## config.mk

```make
export PLATFORM = asap7
export DESIGN_NAME = time_keeper_flat
export DESIGN_NICKNAME = d
export VERILOG_FILES = /design/src/rtl/time_keeper_pkg.sv /design/src/rtl/time_keeper_if.sv /design/src/rtl/time_keeper_mod_counter.sv /design/src/rtl/time_keeper.sv /design/src/flat_wrapper.sv
export SDC_FILE = /design/constraint.sdc
export NUM_CORES = 1
export LEC_CHECK = 0
export BUFFER_PORTS_ARGS = -buffer_cell BUFx3_ASAP7_75t_R
export CORE_UTILIZATION = 55
export CORNER = BC
export CTS_CLUSTER_SIZE = 16
export DETAILED_ROUTE_END_ITERATION = 7
export PLACE_DENSITY_LB_ADDON = 0.08
export SYNTH_ARGS = -nofsm -noshare
export SYNTH_HDL_FRONTEND = slang
export SYNTH_SLANG_ARGS = --single-unit
```

## constraint.sdc

```tcl
# times in ps, capacitances in fF
create_clock -name clk -period 310 [get_ports clk]
set_input_delay 15.5 -clock clk [delete_from_list [all_inputs] [get_ports clk]]
set_output_delay 15.5 -clock clk [all_outputs]
set_load 1 [all_outputs]
```

## src/rtl/time_keeper_pkg.sv

```systemverilog
// clock_pkg: shared mode encoding and time moduli for the wall-clock path.
package clock_pkg;
  typedef enum logic [1:0] {RUN, SET_HH, SET_MM} mode_t;
  localparam int SEC_MOD = 60;
  localparam int MIN_MOD = 60;
endpackage

```

## src/rtl/time_keeper_if.sv

```systemverilog
// time_keeper_if: tick/button inputs and time/mode outputs of the time keeper.
interface time_keeper_if;
  import clock_pkg::*;
  logic       tick_1s;
  logic       tick_500ms;
  logic       btn_mode;
  logic       btn_inc;
  logic [4:0] hours;
  logic [5:0] minutes;
  logic [5:0] seconds;
  mode_t      mode;
  logic       blink_on;
  logic       day_wrap;
  modport master (output tick_1s, tick_500ms, btn_mode, btn_inc,
                  input hours, minutes, seconds, mode, blink_on, day_wrap);
  modport slave  (input tick_1s, tick_500ms, btn_mode, btn_inc,
                  output hours, minutes, seconds, mode, blink_on, day_wrap);
endinterface

```

## src/rtl/time_keeper_mod_counter.sv

```systemverilog
// mod_counter: wrapping modulo counter with a combinational carry-out on wrap.
module mod_counter #(
  parameter int MOD     = 60,
  parameter int W       = 6,
  parameter int RST_VAL = 0
) (
  input  logic         clk,
  input  logic         rst_n,
  input  logic         inc,
  output logic [W-1:0] value,
  output logic         carry
);
  logic [W-1:0] value_q, value_d;
  always_comb value_d = inc ? ((value_q == W'(MOD - 1)) ? '0 : value_q + 1'b1) : value_q;
  always_ff @(posedge clk)
    if (!rst_n) value_q <= W'(RST_VAL);
    else        value_q <= value_d;
  assign value = value_q;
  assign carry = inc && (value_q == W'(MOD - 1));
endmodule

```

## src/rtl/time_keeper.sv

```systemverilog
// time_keeper: HH:MM:SS wall clock driven by divider ticks, with button-driven
// hour/minute setting and a blink enable for the field being edited.
module time_keeper
  import clock_pkg::*;
#(
  parameter int HOUR_MOD   = 24,
  parameter int RESET_HOUR = 0
) (
  input logic         clk,
  input logic         rst_n,
  time_keeper_if.slave tk
);
  mode_t mode_q, mode_d;
  logic  blink_q, blink_d;
  logic  day_wrap_q, day_wrap_d;
  logic  run, set_hh, set_mm, edit_inc, sec_clr;
  logic  sec_inc, min_inc, hr_inc, sec_c, min_c, hr_c;
  logic [4:0] hours;
  logic [5:0] minutes, seconds;
  assign run      = mode_q == RUN;
  assign set_hh   = mode_q == SET_HH;
  assign set_mm   = mode_q == SET_MM;
  assign edit_inc = tk.btn_inc && !tk.btn_mode;
  // Leaving SET_MM restarts the minute cleanly; the seconds counter's sync reset does the clear.
  assign sec_clr  = set_mm && tk.btn_mode;
  assign sec_inc  = run && tk.tick_1s;
  assign min_inc  = run ? sec_c : set_mm && edit_inc;
  assign hr_inc   = run ? min_c : set_hh && edit_inc;
  mod_counter #(.MOD(SEC_MOD), .W(6), .RST_VAL(0)) u_sec (
    .clk(clk), .rst_n(rst_n && !sec_clr), .inc(sec_inc), .value(seconds), .carry(sec_c));
  mod_counter #(.MOD(MIN_MOD), .W(6), .RST_VAL(0)) u_min (
    .clk(clk), .rst_n(rst_n), .inc(min_inc), .value(minutes), .carry(min_c));
  mod_counter #(.MOD(HOUR_MOD), .W(5), .RST_VAL(RESET_HOUR)) u_hr (
    .clk(clk), .rst_n(rst_n), .inc(hr_inc), .value(hours), .carry(hr_c));
  always_comb begin
    mode_d = mode_q;
    if (!(run || set_hh || set_mm)) mode_d = RUN;
    else if (tk.btn_mode)           mode_d = run ? SET_HH : set_hh ? SET_MM : RUN;
    blink_d    = (tk.btn_mode || !(set_hh || set_mm)) ? 1'b1 : blink_q ^ tk.tick_500ms;
    day_wrap_d = run && hr_c;
  end
  always_ff @(posedge clk)
    if (!rst_n) begin
      mode_q     <= RUN;
      blink_q    <= 1'b1;
      day_wrap_q <= 1'b0;
    end else begin
      mode_q     <= mode_d;
      blink_q    <= blink_d;
      day_wrap_q <= day_wrap_d;
    end
  assign tk.hours    = hours;
  assign tk.minutes  = minutes;
  assign tk.seconds  = seconds;
  assign tk.mode     = mode_q;
  assign tk.blink_on = blink_q;
  assign tk.day_wrap = day_wrap_q;
endmodule

```

## src/flat_wrapper.sv

```systemverilog
// flat-port wrapper written by rule: the top's interface ports become plain ports
module time_keeper_flat import clock_pkg::*;
#(
  parameter int HOUR_MOD   = 24,
  parameter int RESET_HOUR = 0
)
  (clk, rst_n, tk_tick_1s, tk_tick_500ms, tk_btn_mode, tk_btn_inc, tk_hours, tk_minutes, tk_seconds, tk_mode, tk_blink_on, tk_day_wrap);
  time_keeper_if tk_i ();
  input logic clk;
  input logic rst_n;
  input wire logic [$bits(tk_i.tick_1s)-1:0] tk_tick_1s;
  input wire logic [$bits(tk_i.tick_500ms)-1:0] tk_tick_500ms;
  input wire logic [$bits(tk_i.btn_mode)-1:0] tk_btn_mode;
  input wire logic [$bits(tk_i.btn_inc)-1:0] tk_btn_inc;
  output wire logic [$bits(tk_i.hours)-1:0] tk_hours;
  output wire logic [$bits(tk_i.minutes)-1:0] tk_minutes;
  output wire logic [$bits(tk_i.seconds)-1:0] tk_seconds;
  output wire logic [$bits(tk_i.mode)-1:0] tk_mode;
  output wire logic [$bits(tk_i.blink_on)-1:0] tk_blink_on;
  output wire logic [$bits(tk_i.day_wrap)-1:0] tk_day_wrap;
  assign tk_i.tick_1s = tk_tick_1s;
  assign tk_i.tick_500ms = tk_tick_500ms;
  assign tk_i.btn_mode = tk_btn_mode;
  assign tk_i.btn_inc = tk_btn_inc;
  assign tk_hours = tk_i.hours;
  assign tk_minutes = tk_i.minutes;
  assign tk_seconds = tk_i.seconds;
  assign tk_mode = tk_i.mode;
  assign tk_blink_on = tk_i.blink_on;
  assign tk_day_wrap = tk_i.day_wrap;
  time_keeper #(.HOUR_MOD(HOUR_MOD), .RESET_HOUR(RESET_HOUR)) u_core (.clk(clk), .rst_n(rst_n), .tk(tk_i));
endmodule
```

; ---- Word level (Yosys, flattened, before mapping)
; Index checks and enable logic that the tools add are counted.
[totals]
regBits = 21
latchBits = 0
mem_bits_rw = 0
rom_bits = 0
in_bits = 6
output_inout_bits = 21
word_cells = 43
mem_count = 0
[classes]
n_addsub = 3
multipliers = 0
div = 0
n_lt_le_gt_ge = 0
eq_ne = 5
shifts = 0
mux = 7
bitwise_logic = 2
reduce_logical = 20
[op_table]
columns = op, n
row1 = "6-bit by 1-bit adder with 6-bit output, second input constant", 2
row2 = "6-bit equality test, second input constant", 2
row3 = 6-bit two-way mux, 2
row4 = 1-bit logical AND, 10
row5 = "5-bit by 1-bit adder with 5-bit output, second input constant", 1
row6 = "5-bit equality test, second input constant", 1
row7 = 5-bit two-way mux, 1
row8 = 1-bit logical OR, 4
row9 = 2-bit two-way mux, 2
row10 = 1-bit logical NOT, 3
row11 = "2-bit by 1-bit equality test with 1-bit output, second input constant", 1
row12 = "2-bit equality test, second input constant", 1
row13 = 2-bit logical NOT, 1
row14 = 1-bit two-way mux, 2
row15 = 2-bit AND reduction, 1
row16 = 2-bit OR reduction, 1
row17 = 1-bit inverter, 1
row18 = 1-bit XOR, 1

; ---- Depth between registers and ports, before layout
; Gate-level depths: netlist (run 1).
[logic_depth]
ltp_word = 8
ltp_mapped = 6
mapped_depth_nobuf = 5

; ---- Modules after synthesis
; From an unflattened synthesis (run 1), not the netlist that was laid out.
[unflattened]
hier_cells = 138
area_unflattened_um2 = 17.583
[by_module_without_submodules]
columns = module, instances, cells_each, area_per_inst_um2, seq_area_each_um2
row1 = mod_counter (u_core.u_min ...), 2, 39, 4.884, 1.750
row2 = mod_counter (u_core.u_hr), 1, 30, 4.184, 1.458
row3 = time_keeper, 1, 30, 3.630, 1.166

; ---- Worst setup path before layout (run 1)
; No wires, ideal clock.
[synth_timing]
path_type = reg-to-reg
start = reg u_core.u_sec.value_q[3] (netlist: u_core.u_sec.value[3])
end = reg u_core.u_hr.value_q[3] (netlist: u_core.u_hr.value[3])
setup_ps = 15.0
arrival_ps = 175.7
t_required_ps = 295.0
path_slack_ps = 119.2
path_stages_with_launch = 6
n_path_buf = 0
synth_period_minus_slack_ps = 190.8
path_cell_list = DFFHQNx1 -> OR3x1 -> OR5x2 -> OAI21x1 -> AND5x1 -> AO21x2
[synth_via]
elab_chain_cells = 5
[synth_lines]
columns = item, line_no
row1 = start: declaration, time_keeper_mod_counter.sv:13  ; logic [W-1:0] value_q, value_d;
row2 = start signal: assignment, time_keeper_mod_counter.sv:16  ; if (!rst_n) value_q <= W'(RST_VAL);
row3 = start signal: assignment, time_keeper_mod_counter.sv:17  ; else value_q <= value_d;
row4 = 6-bit equality test, time_keeper_mod_counter.sv:19  ; assign carry = inc && (value_q == W'(MOD - 1));
row5 = 1-bit logical AND, time_keeper_mod_counter.sv:19
row6 = 1-bit two-way mux, time_keeper.sv:27  ; assign min_inc = run ? sec_c : set_mm && edit_inc;
row7 = 1-bit logical AND, time_keeper_mod_counter.sv:19
row8 = 1-bit two-way mux, time_keeper.sv:28  ; assign hr_inc = run ? min_c : set_hh && edit_inc;
row9 = end signal: assignment, time_keeper_mod_counter.sv:16
row10 = end signal: assignment, time_keeper_mod_counter.sv:17
row11 = end: declaration, time_keeper_mod_counter.sv:13
; Every way passes these cells.
; A chain may end at the register's enable or synchronous reset.

; ---- Worst setup path after layout (run 1)
[layout_timing]
start = reg u_core.mode_q[1] (netlist: u_core.tk.mode[1])
end = reg u_core.u_hr.value_q[4] (netlist: u_core.u_hr.value[4])
[layout_via]
elab_chain_cells = 6
word_cells_on_any_way = 10
classes_between = 2 x eq/ne / 2 x mux / 6 x reduce/logical
[layout_lines]
columns = item, line_no
row1 = start: declaration, time_keeper.sv:13  ; mode_t mode_q, mode_d;
row2 = start signal: assignment, time_keeper.sv:48  ; mode_q <= mode_d;
row3 = 2-bit logical NOT, time_keeper.sv:20  ; assign run = mode_q == RUN;
row4 = 1-bit logical AND, time_keeper.sv:26  ; assign sec_inc = run && tk.tick_1s;
row5 = 1-bit logical AND, time_keeper_mod_counter.sv:19
row6 = 1-bit two-way mux, time_keeper.sv:27
row7 = 1-bit logical AND, time_keeper_mod_counter.sv:19
row8 = 1-bit two-way mux *, time_keeper.sv:28
; Every way passes the cells marked *; elsewhere a longest branch is shown, timed or not.

==> results of run 1 <==
==> per-stage QoR <==
step / worst slack (ps) / area [um2]
floorplan: 119 / 16.0
global placement: 104 / 19.0
detailed placement: 102 / 19.0
CTS: 106 / 19.3
global route: 99.8 / 19.3
finish: 105 / 19.3
==> what timing repair did <==
item                                   CTS  global route
hold buffers                             1             0
setup endpoints to repair                0             0
endpoints found under the hold margin    5             0
==> layout make-up <==
class	count	area, um2	area share (%)
well taps	38	1.11	5.73
repair buffers	27	2.35	12.1
multi-input cells	77	8.40	43.4
clock buffers	4	0.292	1.51
inverters	24	1.06	5.51
flip-flops and latches	21	6.12	31.7
==> placed cells by master (no fill, tap or decap), types with 2 or more instances in the layout <==
| cell type | n |
|---|---|
| BUFx2 | 5 |
| OA21x2 | 5 |
| OR4x1 | 5 |
| OAI21x1 | 4 |
| AO21x2 | 3 |
| OR3x1 | 4 |
| OR5x1 | 3 |
| XNOR2x2 | 8 |
| AO21x1 | 3 |
| AND3x1 | 9 |
| INVx1 | 23 |
| OR2x2 | 3 |
| BUFx3 | 26 |
| NAND2x1 | 4 |
| AND2x2 | 9 |
| AND5x1 | 2 |
| DFFHQNx1 | 21 |
| NOR2x1 | 5 |
==> kinds of logic (layout without fill, tap and decap cells) <==
family / Yosys count / after routing / synth area share, %
XOR/XNOR: 9 / 9 / 9.14
AO/OA/AOI/OAI: 17 / 17 / 11.5
buffers and inverters: 27 / 55 / 8.96
AND/OR/NAND/NOR: 51 / 51 / 32.0
flip-flops: 21 / 21 / 38.4
==> flip-flops by register name, summed over array words and instances (netlist names) <==
signal and flops:
u_core.tk.day_wrap 1, u_core.tk.mode 2, u_core.u_min.value 6, u_core.u_hr.value 5, u_core.tk.blink_on 1, u_core.u_sec.value 6
==> routing by layer <==
| metal | share of wire, % | GRT usage, % |
|---|---|---|
| M7 | 0 | 0 |
| M5 | 4.9 | 2.61 |
| M3 | 45 | 10.8 |
| M2 | 38 | 13.2 |
| M4 | 12 | 3.51 |
| M6 | 0 | 0 |
==> where the power goes <==
group          switching, mW  internal (mW)  total [mW]
combinational         0.0104         0.0143      0.0248
sequential           0.00488          0.105       0.110
clock                 0.0306         0.0173      0.0480
==> worst min-delay path by stage <==
stage	depth (start not counted)	endpoint	slack, ps
floorplan	2	u_core.u_hr.value[1]	21
global placement	2	u_core.u_min.value[1]	36
detailed placement	2	u_core.u_min.value[1]	37
CTS	2	u_core.tk.blink_on	3
global route	2	u_core.tk.blink_on	2
finish	2	u_core.tk.blink_on	4
==> flow_summary.yaml, run 1 <==
cells_and_area:
  nets: 160
  antenna_cells: 0
  fin_cells: 191
  drive_gt1_share_pct: 43.1
  n_fill_cell: 156
  syn2layout_area_growth_pct: 21.2
  fin_util_pct: 70.5
setup_path:
  cp_top_family: "simple AND/OR/NAND/NOR gates"
  crit_chain: "NAND3x2 > OR5x2 > OAI21x1 > AND5x1 > AO21x2"
  path_max_fanout: 9
  rr_startpoint: "u_core.tk.mode[1]"
  cp-end-kind: "flip-flop"
  startpoint_type: "flip-flop"
  worst_path_max_delay_cell: "DFFHQNx1"
  reg2reg_depth: 5
  critPathMaxStageDelay_ps: 67
  reg2reg_to: "u_core.u_hr.value[4]"
  path_class: "flip-flop to flip-flop"
  path_depth: 5
  cp-endpoint: "u_core.u_hr.value[4]"
  required_ps: 339
  crit_start: "u_core.tk.mode[1]"
  r2r_setup_slack_ps: 105
  cp.arrival_ps: 234
  cp_num_buf_inv: 0
clocking:
  root_buffer: "BUFx2"
  cts.sinks: 21
  cts_made_buffers: 3
  htreeDepth: 1
  clockBufferDepth: 2
  cts_tree: "built"
  cts_setup_buffers: 0
  clock_latency_ps: 34
  clkSlewWorstSetupHoldPaths_ps: 26
  post_cts_resized: 0
grt:
  grt_pass1_vias: 1079
  grt_max_degree: 14
  grt_pass1_wl_um: 424
  grt_overflow_total: 0
  grt_util_all_layers_pct: 6.08
floorplanning:
  io_pins: 27
  die_w_um: 7.39
  die-area_um2: 54.5
  die_h_um: 7.39
  rows: 19
  start_util_pct: 58.2
  design.core.area_um2: 27.4
detailed_routing:
  post-route-drc-count: 0
  wl_m3_um: 109
  viasPerCell: 5.77
  dr.pass1.iters: 2
  route.m4.wl_um: 30
  vias: 1102
  wl_m2_um: 93
  routed_wl_um: 244
  wire_per_inst_um: 1.28
  ant_nets: 0
  initialDrtViolationCount: 18
pwr:
  totalPowerFinal_uw: 183
  powerDensity_nw_per_um2: 9450
  p_leak_nw: 13.0
  ir_worst_vdd_mv: 3.89
min_path:
  min_from: "tk_btn_mode"
  hp-class: "primary input to flip-flop"
synthesis:
  synth.most_common_cell: "INVx1"
  syn_nets: 131
  syn-instance-count: 125
  avgSynthCellArea_um2: 0.128
  synth.distinct_cells: 29
  synth_area_um2: 16.0
  ys_warn_count: 1
  post-synth-top-area-fraction_pct: 38.4
  synth_seq_area_share_pct: 38.4
  synth_seq_cells: 21
  ys_top_cells_by_count: "23 x INVx1, 21 x DFFHQNx1, 9 x AND2x2, 9 x AND3x1, 8 x XNOR2x2"
  async_flop_share_pct: 0
  synth_top_area_cell: "DFFHQNx1"
  synth_flop_cell: "DFFHQNx1"
  yosys-top-cells-area: "DFFHQNx1 38%, XNOR2x2 8.0%, INVx1 6.3%, AND2x2 4.9%, AND3x1 4.9%"
sta:
  tns_ps: 0
  relSlewSlack_pct: 79.0
  fmax_mhz: 4880
  skew_ps: 2.72
  finalMaxSlewViolations: 0
  finalHoldViolCount: 0
  hold_ws_ps: 3.53
  worst_pin_slew_ps: 67.0
  fin_crit_ps: 205
  rsz0062_at_grt: "no"
  period_share_pct: 66.2
  setup_violations: 0
placed_design:
  portBuffers: 26
  dp_hpwl_um: 199
  placed_cells: 186
  place.gp.congestion: 0.483
run_status:
  status: "finished clean"
flow_run:
  maxCapViolCount: 0
Power figures use the tool's default switching activity.
==> run 2, diff against run 1 <==
--- a/config.mk
+++ b/config.mk
@@ -6,7 +6,7 @@
 export NUM_CORES = 1
 export LEC_CHECK = 0
 export BUFFER_PORTS_ARGS = -buffer_cell BUFx3_ASAP7_75t_R
-export CORE_UTILIZATION = 55
+export CORE_UTILIZATION = 54
 export CORNER = BC
 export CTS_CLUSTER_SIZE = 16
 export DETAILED_ROUTE_END_ITERATION = 7
==> constraint.sdc (replaced) <==
# times in ps, capacitances in fF
create_clock -name clk -period 210 [get_ports clk]
set_input_delay 10.5 -clock clk [delete_from_list [all_inputs] [get_ports clk]]
set_output_delay 10.5 -clock clk [all_outputs]
set_load 1 [all_outputs]
==> flow_summary.yaml, run 2 (synthesis gave the netlist of run 1 again) <==
run_status:
  status: "finished clean"
clocking:
  clock_latency_ps: 35
  root_buffer: "BUFx2"
  clockBufferDepth: 2
  post_cts_resized: 0
  hold_buffers: 2
  cts_setup_buffers: 0
  htreeDepth: 1
  cts_tree: "built"
  cts_made_buffers: 3
  clkSlewWorstSetupHoldPaths_ps: 28
  cts.sinks: 21
sta:
  rsz0062_at_grt: "no"
  skew_ps: 2.77
  fmax_mhz: 5100
  period_share_pct: 93.4
  fin_ws_ps: 13.9
  tns_ps: 0
  finalHoldViolCount: 0
  fin_crit_ps: 196
  hold_ws_ps: 2.32
  finalMaxSlewViolations: 0
  worst_pin_slew_ps: 36.5
  setup_violations: 0
  relSlewSlack_pct: 88.6
detailed_routing:
  wl_m3_um: 143
  routed_wl_um: 277
  wl_m2_um: 103
  ant_nets: 0
  viasPerCell: 5.88
  initialDrtViolationCount: 11
  wire_per_inst_um: 1.40
  route.top_layer_used: "M5"
  vias: 1164
  dr.pass1.iters: 2
  post-route-drc-count: 0
  route.m4.wl_um: 18
placed_design:
  portBuffers: 26
  place.gp.congestion: 0.489
  dp_hpwl_um: 229
  pre_cts_slack_ps: 12.4
grt:
  grt_pass1_vias: 1178
  grt_util_all_layers_pct: 6.37
  grt_pass1_wl_um: 480
  grt_overflow_total: 0
  grt_max_degree: 14
setup_path:
  path_class: "flip-flop to flip-flop"
  r2r_setup_slack_ps: 14
  cp.arrival_ps: 225
  required_ps: 239
  cp-end-kind: "flip-flop"
  startpoint_type: "flip-flop"
  path_max_fanout: 6
floorplanning:
  die_w_um: 7.43
  die-area_um2: 55.3
  design.core.area_um2: 27.7
  start_util_pct: 57.6
  io_pins: 27
  die_h_um: 7.43
  rows: 19
min_path:
  hp-class: "primary input to flip-flop"
cells_and_area:
  final_cell_mix: "32 x BUFx3, 23 x INVx1, 21 x DFFHQNx1, 9 x AND3x1, 9 x AND2x2"
  final_common_cell: "BUFx3"
  nets: 167
  syn2layout_area_growth_pct: 26.0
  fin_util_pct: 72.5
  n_fill_cell: 152
  drive_gt1_share_pct: 45.6
  antenna_cells: 0
pwr:
  ir_worst_vdd_mv: 8.20
  p_leak_nw: 14.0
  powerDensity_nw_per_um2: 15100
flow_run:
  maxCapViolCount: 0
-- run 2: worst max-delay path: stages, from the launching register on --
cell	delay (ps)
DFFHQNx1	47
OR3x1	25
OR5x2	48
OAI21x1	23
AND5x1	33
AO21x2	13
-- run 2: metal layers --
layer | global-route usage [%] | vias to the layer above
M1 | - | 480
M2 | 12.5 | 615
M3 | 13.9 | 51
M4 | 2.17 | 18
M5 | 2.22 | 0
M6 | 0 | 0
M7 | 0 | -
-- run 2: worst paths after layout --
check | endpoint | cells past startpoint | from
setup / recovery | u_core.u_hr.value[3] | 5 | u_core.u_sec.value[3]
hold / removal | u_core.u_hr.value[2] | 3 | rst_n
setup reg to reg | u_core.u_hr.value[3] | 5 | u_core.u_sec.value[3]
hold reg to reg | u_core.u_min.value[2] | 2 | u_core.u_min.value[2]
-- run 2: power by group --
part           switching [mW]  leakage (nW)  internal [mW]
sequential            0.00461          3.41          0.155
combinational          0.0188          10.3         0.0231
clock                  0.0490         0.359         0.0518
total                  0.0724          14.0          0.230
-- run 2: cell type report --
type	instances	area, um2	share of cell area [%]
clock buffers	4	0.452	2.25
inverters	24	1.06	5.30
multi-input cells	77	8.40	41.8
flip-flops and latches	21	6.12	30.5
well taps	38	1.11	5.52
repair buffers	34	2.95	14.7
-- run 2: per-stage QoR --
step	instance area, um2	power (mW)	cells
detailed placement	19.5	0.207	192
floorplan	16.0	0.196	125
global placement	19.5	0.206	192
global route	20.1	0.309	198
CTS	20.1	0.304	198
finish	20.1	0.302	198
==> run 3, diff against run 2 <==
--- a/config.mk
+++ b/config.mk
@@ -5,7 +5,7 @@
 export SDC_FILE = /design/constraint.sdc
 export NUM_CORES = 1
 export LEC_CHECK = 0
-export BUFFER_PORTS_ARGS = -buffer_cell BUFx3_ASAP7_75t_R
+export BUFFER_PORTS_ARGS = -buffer_cell BUFx2_ASAP7_75t_R
 export CORE_UTILIZATION = 54
 export CORNER = BC
 export CTS_CLUSTER_SIZE = 16
==> flow_summary.yaml, run 3 (synthesis gave the netlist of run 1 again) <==
clocking:
  cts_tree: "built"
  clock_latency_ps: 35
  clockBufferDepth: 2
  clkSlewWorstSetupHoldPaths_ps: 26
  htreeDepth: 1
  cts_made_buffers: 3
  root_buffer: "BUFx2"
  post_cts_resized: 0
  cts.sinks: 21
min_path:
  hold_end: "u_core.u_sec.value[0]"
  hp-class: "primary input to flip-flop"
  worstHoldPathCells: 4
  min_from: "tk_tick_1s"
cells_and_area:
  nets: 167
  final_cell_mix: "32 x BUFx2, 23 x INVx1, 21 x DFFHQNx1, 9 x AND3x1, 9 x AND2x2"
  fin_util_pct: 70.6
  antenna_cells: 0
  post-route-cell-area_um2: 19.6
  drive_gt1_share_pct: 45.6
  syn2layout_area_growth_pct: 22.6
  final_common_cell: "BUFx2"
detailed_routing:
  initialDrtViolationCount: 21
  routed_wl_um: 272
  ant_nets: 0
  vias: 1159
  post-route-drc-count: 0
  dr.pass1.iters: 4
  wire_per_inst_um: 1.37
  viasPerCell: 5.85
sta:
  skew_ps: 2.95
  period_share_pct: 93.9
  relSlewSlack_pct: 88.4
  fmax_mhz: 5070
  rsz0062_at_grt: "no"
  tns_ps: 0
  hold_ws_ps: 7.13
  finalHoldViolCount: 0
  worst_pin_slew_ps: 37.2
  finalMaxSlewViolations: 0
  setup_violations: 0
  fin_crit_ps: 197
flow_run:
  maxCapViolCount: 0
setup_path:
  cp_top_family: "simple AND/OR/NAND/NOR gates"
  startpoint_type: "flip-flop"
  reg2reg_to: "u_core.u_hr.value[3]"
  critPathMaxStageDelay_ps: 48
  path_max_fanout: 6
  crit_chain: "OR3x1 > OR5x2 > OAI21x1 > AND5x1 > AO21x2"
  required_ps: 238
  crit_start: "u_core.u_sec.value[3]"
  worst_path_max_delay_cell: "OR5x2"
  rr_startpoint: "u_core.u_sec.value[3]"
  cp.arrival_ps: 225
  r2r_setup_slack_ps: 13
  path_depth: 5
  cp_num_buf_inv: 0
  reg2reg_depth: 5
  cp-end-kind: "flip-flop"
  path_class: "flip-flop to flip-flop"
grt:
  use_m2_pct: 12.3
  busiest_layer: "M3"
  grt_pass1_wl_um: 476
  grtUsagem4_pct: 2.32
  grt_util_all_layers_pct: 6.32
  grt_max_degree: 14
  grt_pass1_vias: 1169
  grtUsagem3_pct: 13.1
  grt_overflow_total: 0
placed_design:
  portBuffers: 26
  placed_area_um2: 19.1
  place.gp.congestion: 0.490
  dp_hpwl_um: 223
floorplanning:
  design.core.area_um2: 27.7
  die_w_um: 7.43
  die-area_um2: 55.3
  start_util_pct: 57.6
  rows: 19
  io_pins: 27
  die_h_um: 7.43
pwr:
  ir_worst_vdd_mv: 6.70
  clockPowerShare_pct: 26.4
  powerDensity_nw_per_um2: 13800
  p_comb_share_pct: 14.7
  switching_share_pct: 25.5
  totalPowerFinal_uw: 271
  p_leak_nw: 13.0
  seqPwrFrac_pct: 58.9
  p_int_uw: 202
  netSwitchingPower_uw: 69.1
run_status:
  status: "finished clean"
## run 3: changes by cell type in the layout (fill, tap and decap cells not counted)
cell	delta
BUFx3	-26
BUFx2	+27
BUFx12	-1
## run 3: power by group through the flow
stage	sequential [mW]	combinational, mW	clock (mW)
after CTS	0.160	0.0395	0.0734
after detailed placement	0.166	0.0390	0
after global placement	0.166	0.0384	0
after global routing	0.160	0.0415	0.0778
after floorplan	0.164	0.0319	0
final	0.160	0.0398	0.0714
## run 3: worst max path at each step
| stage | to | slack, ps |
|---|---|---|
| after global placement | u_core.u_hr.value[4] | 15 |
| final | u_core.u_hr.value[3] | 13 |
| after global routing | u_core.u_hr.value[3] | 7 |
| after floorplan | u_core.u_hr.value[3] | 19 |
| after CTS | u_core.u_hr.value[3] | 14 |
| after detailed placement | u_core.u_hr.value[3] | 13 |
## run 3: metrics by stage
| step | cells | worst slack [ps] |
|---|---|---|
| floorplan | 125 | 19.2 |
| global placement | 192 | 15.2 |
| detailed placement | 192 | 13.0 |
| CTS | 197 | 14.1 |
| global route | 198 | 7.47 |
| finish | 198 | 12.8 |
## run 3: layout make-up
type,count,area [um2]
multi-input cells,77,8.40
fillers,158,8.15
flip-flops and latches,21,6.12
repair buffers,34,2.57
well taps,38,1.11
inverters,24,1.06
clock buffers,4,0.292
## run 3: worst min-delay path, cell delays in order
cell and delay [ps]:
BUFx2 13, NAND3x2 13, NAND2x1 7, AND3x1 13
## run 3: layer usage
metal	wire length, um	up-vias
M7	0	-
M6	0	0
M5	15	0
M4	24	20
M3	134	67
M2	98	592
M1	-	480
## run 3: what timing repair did
action | 4_1_cts | 5_1_grt
endpoints found under the setup margin | 0 | 0
hold endpoints to repair | 5 | 1
setup buffers | 0 | 0
hold buffers | 1 | 1
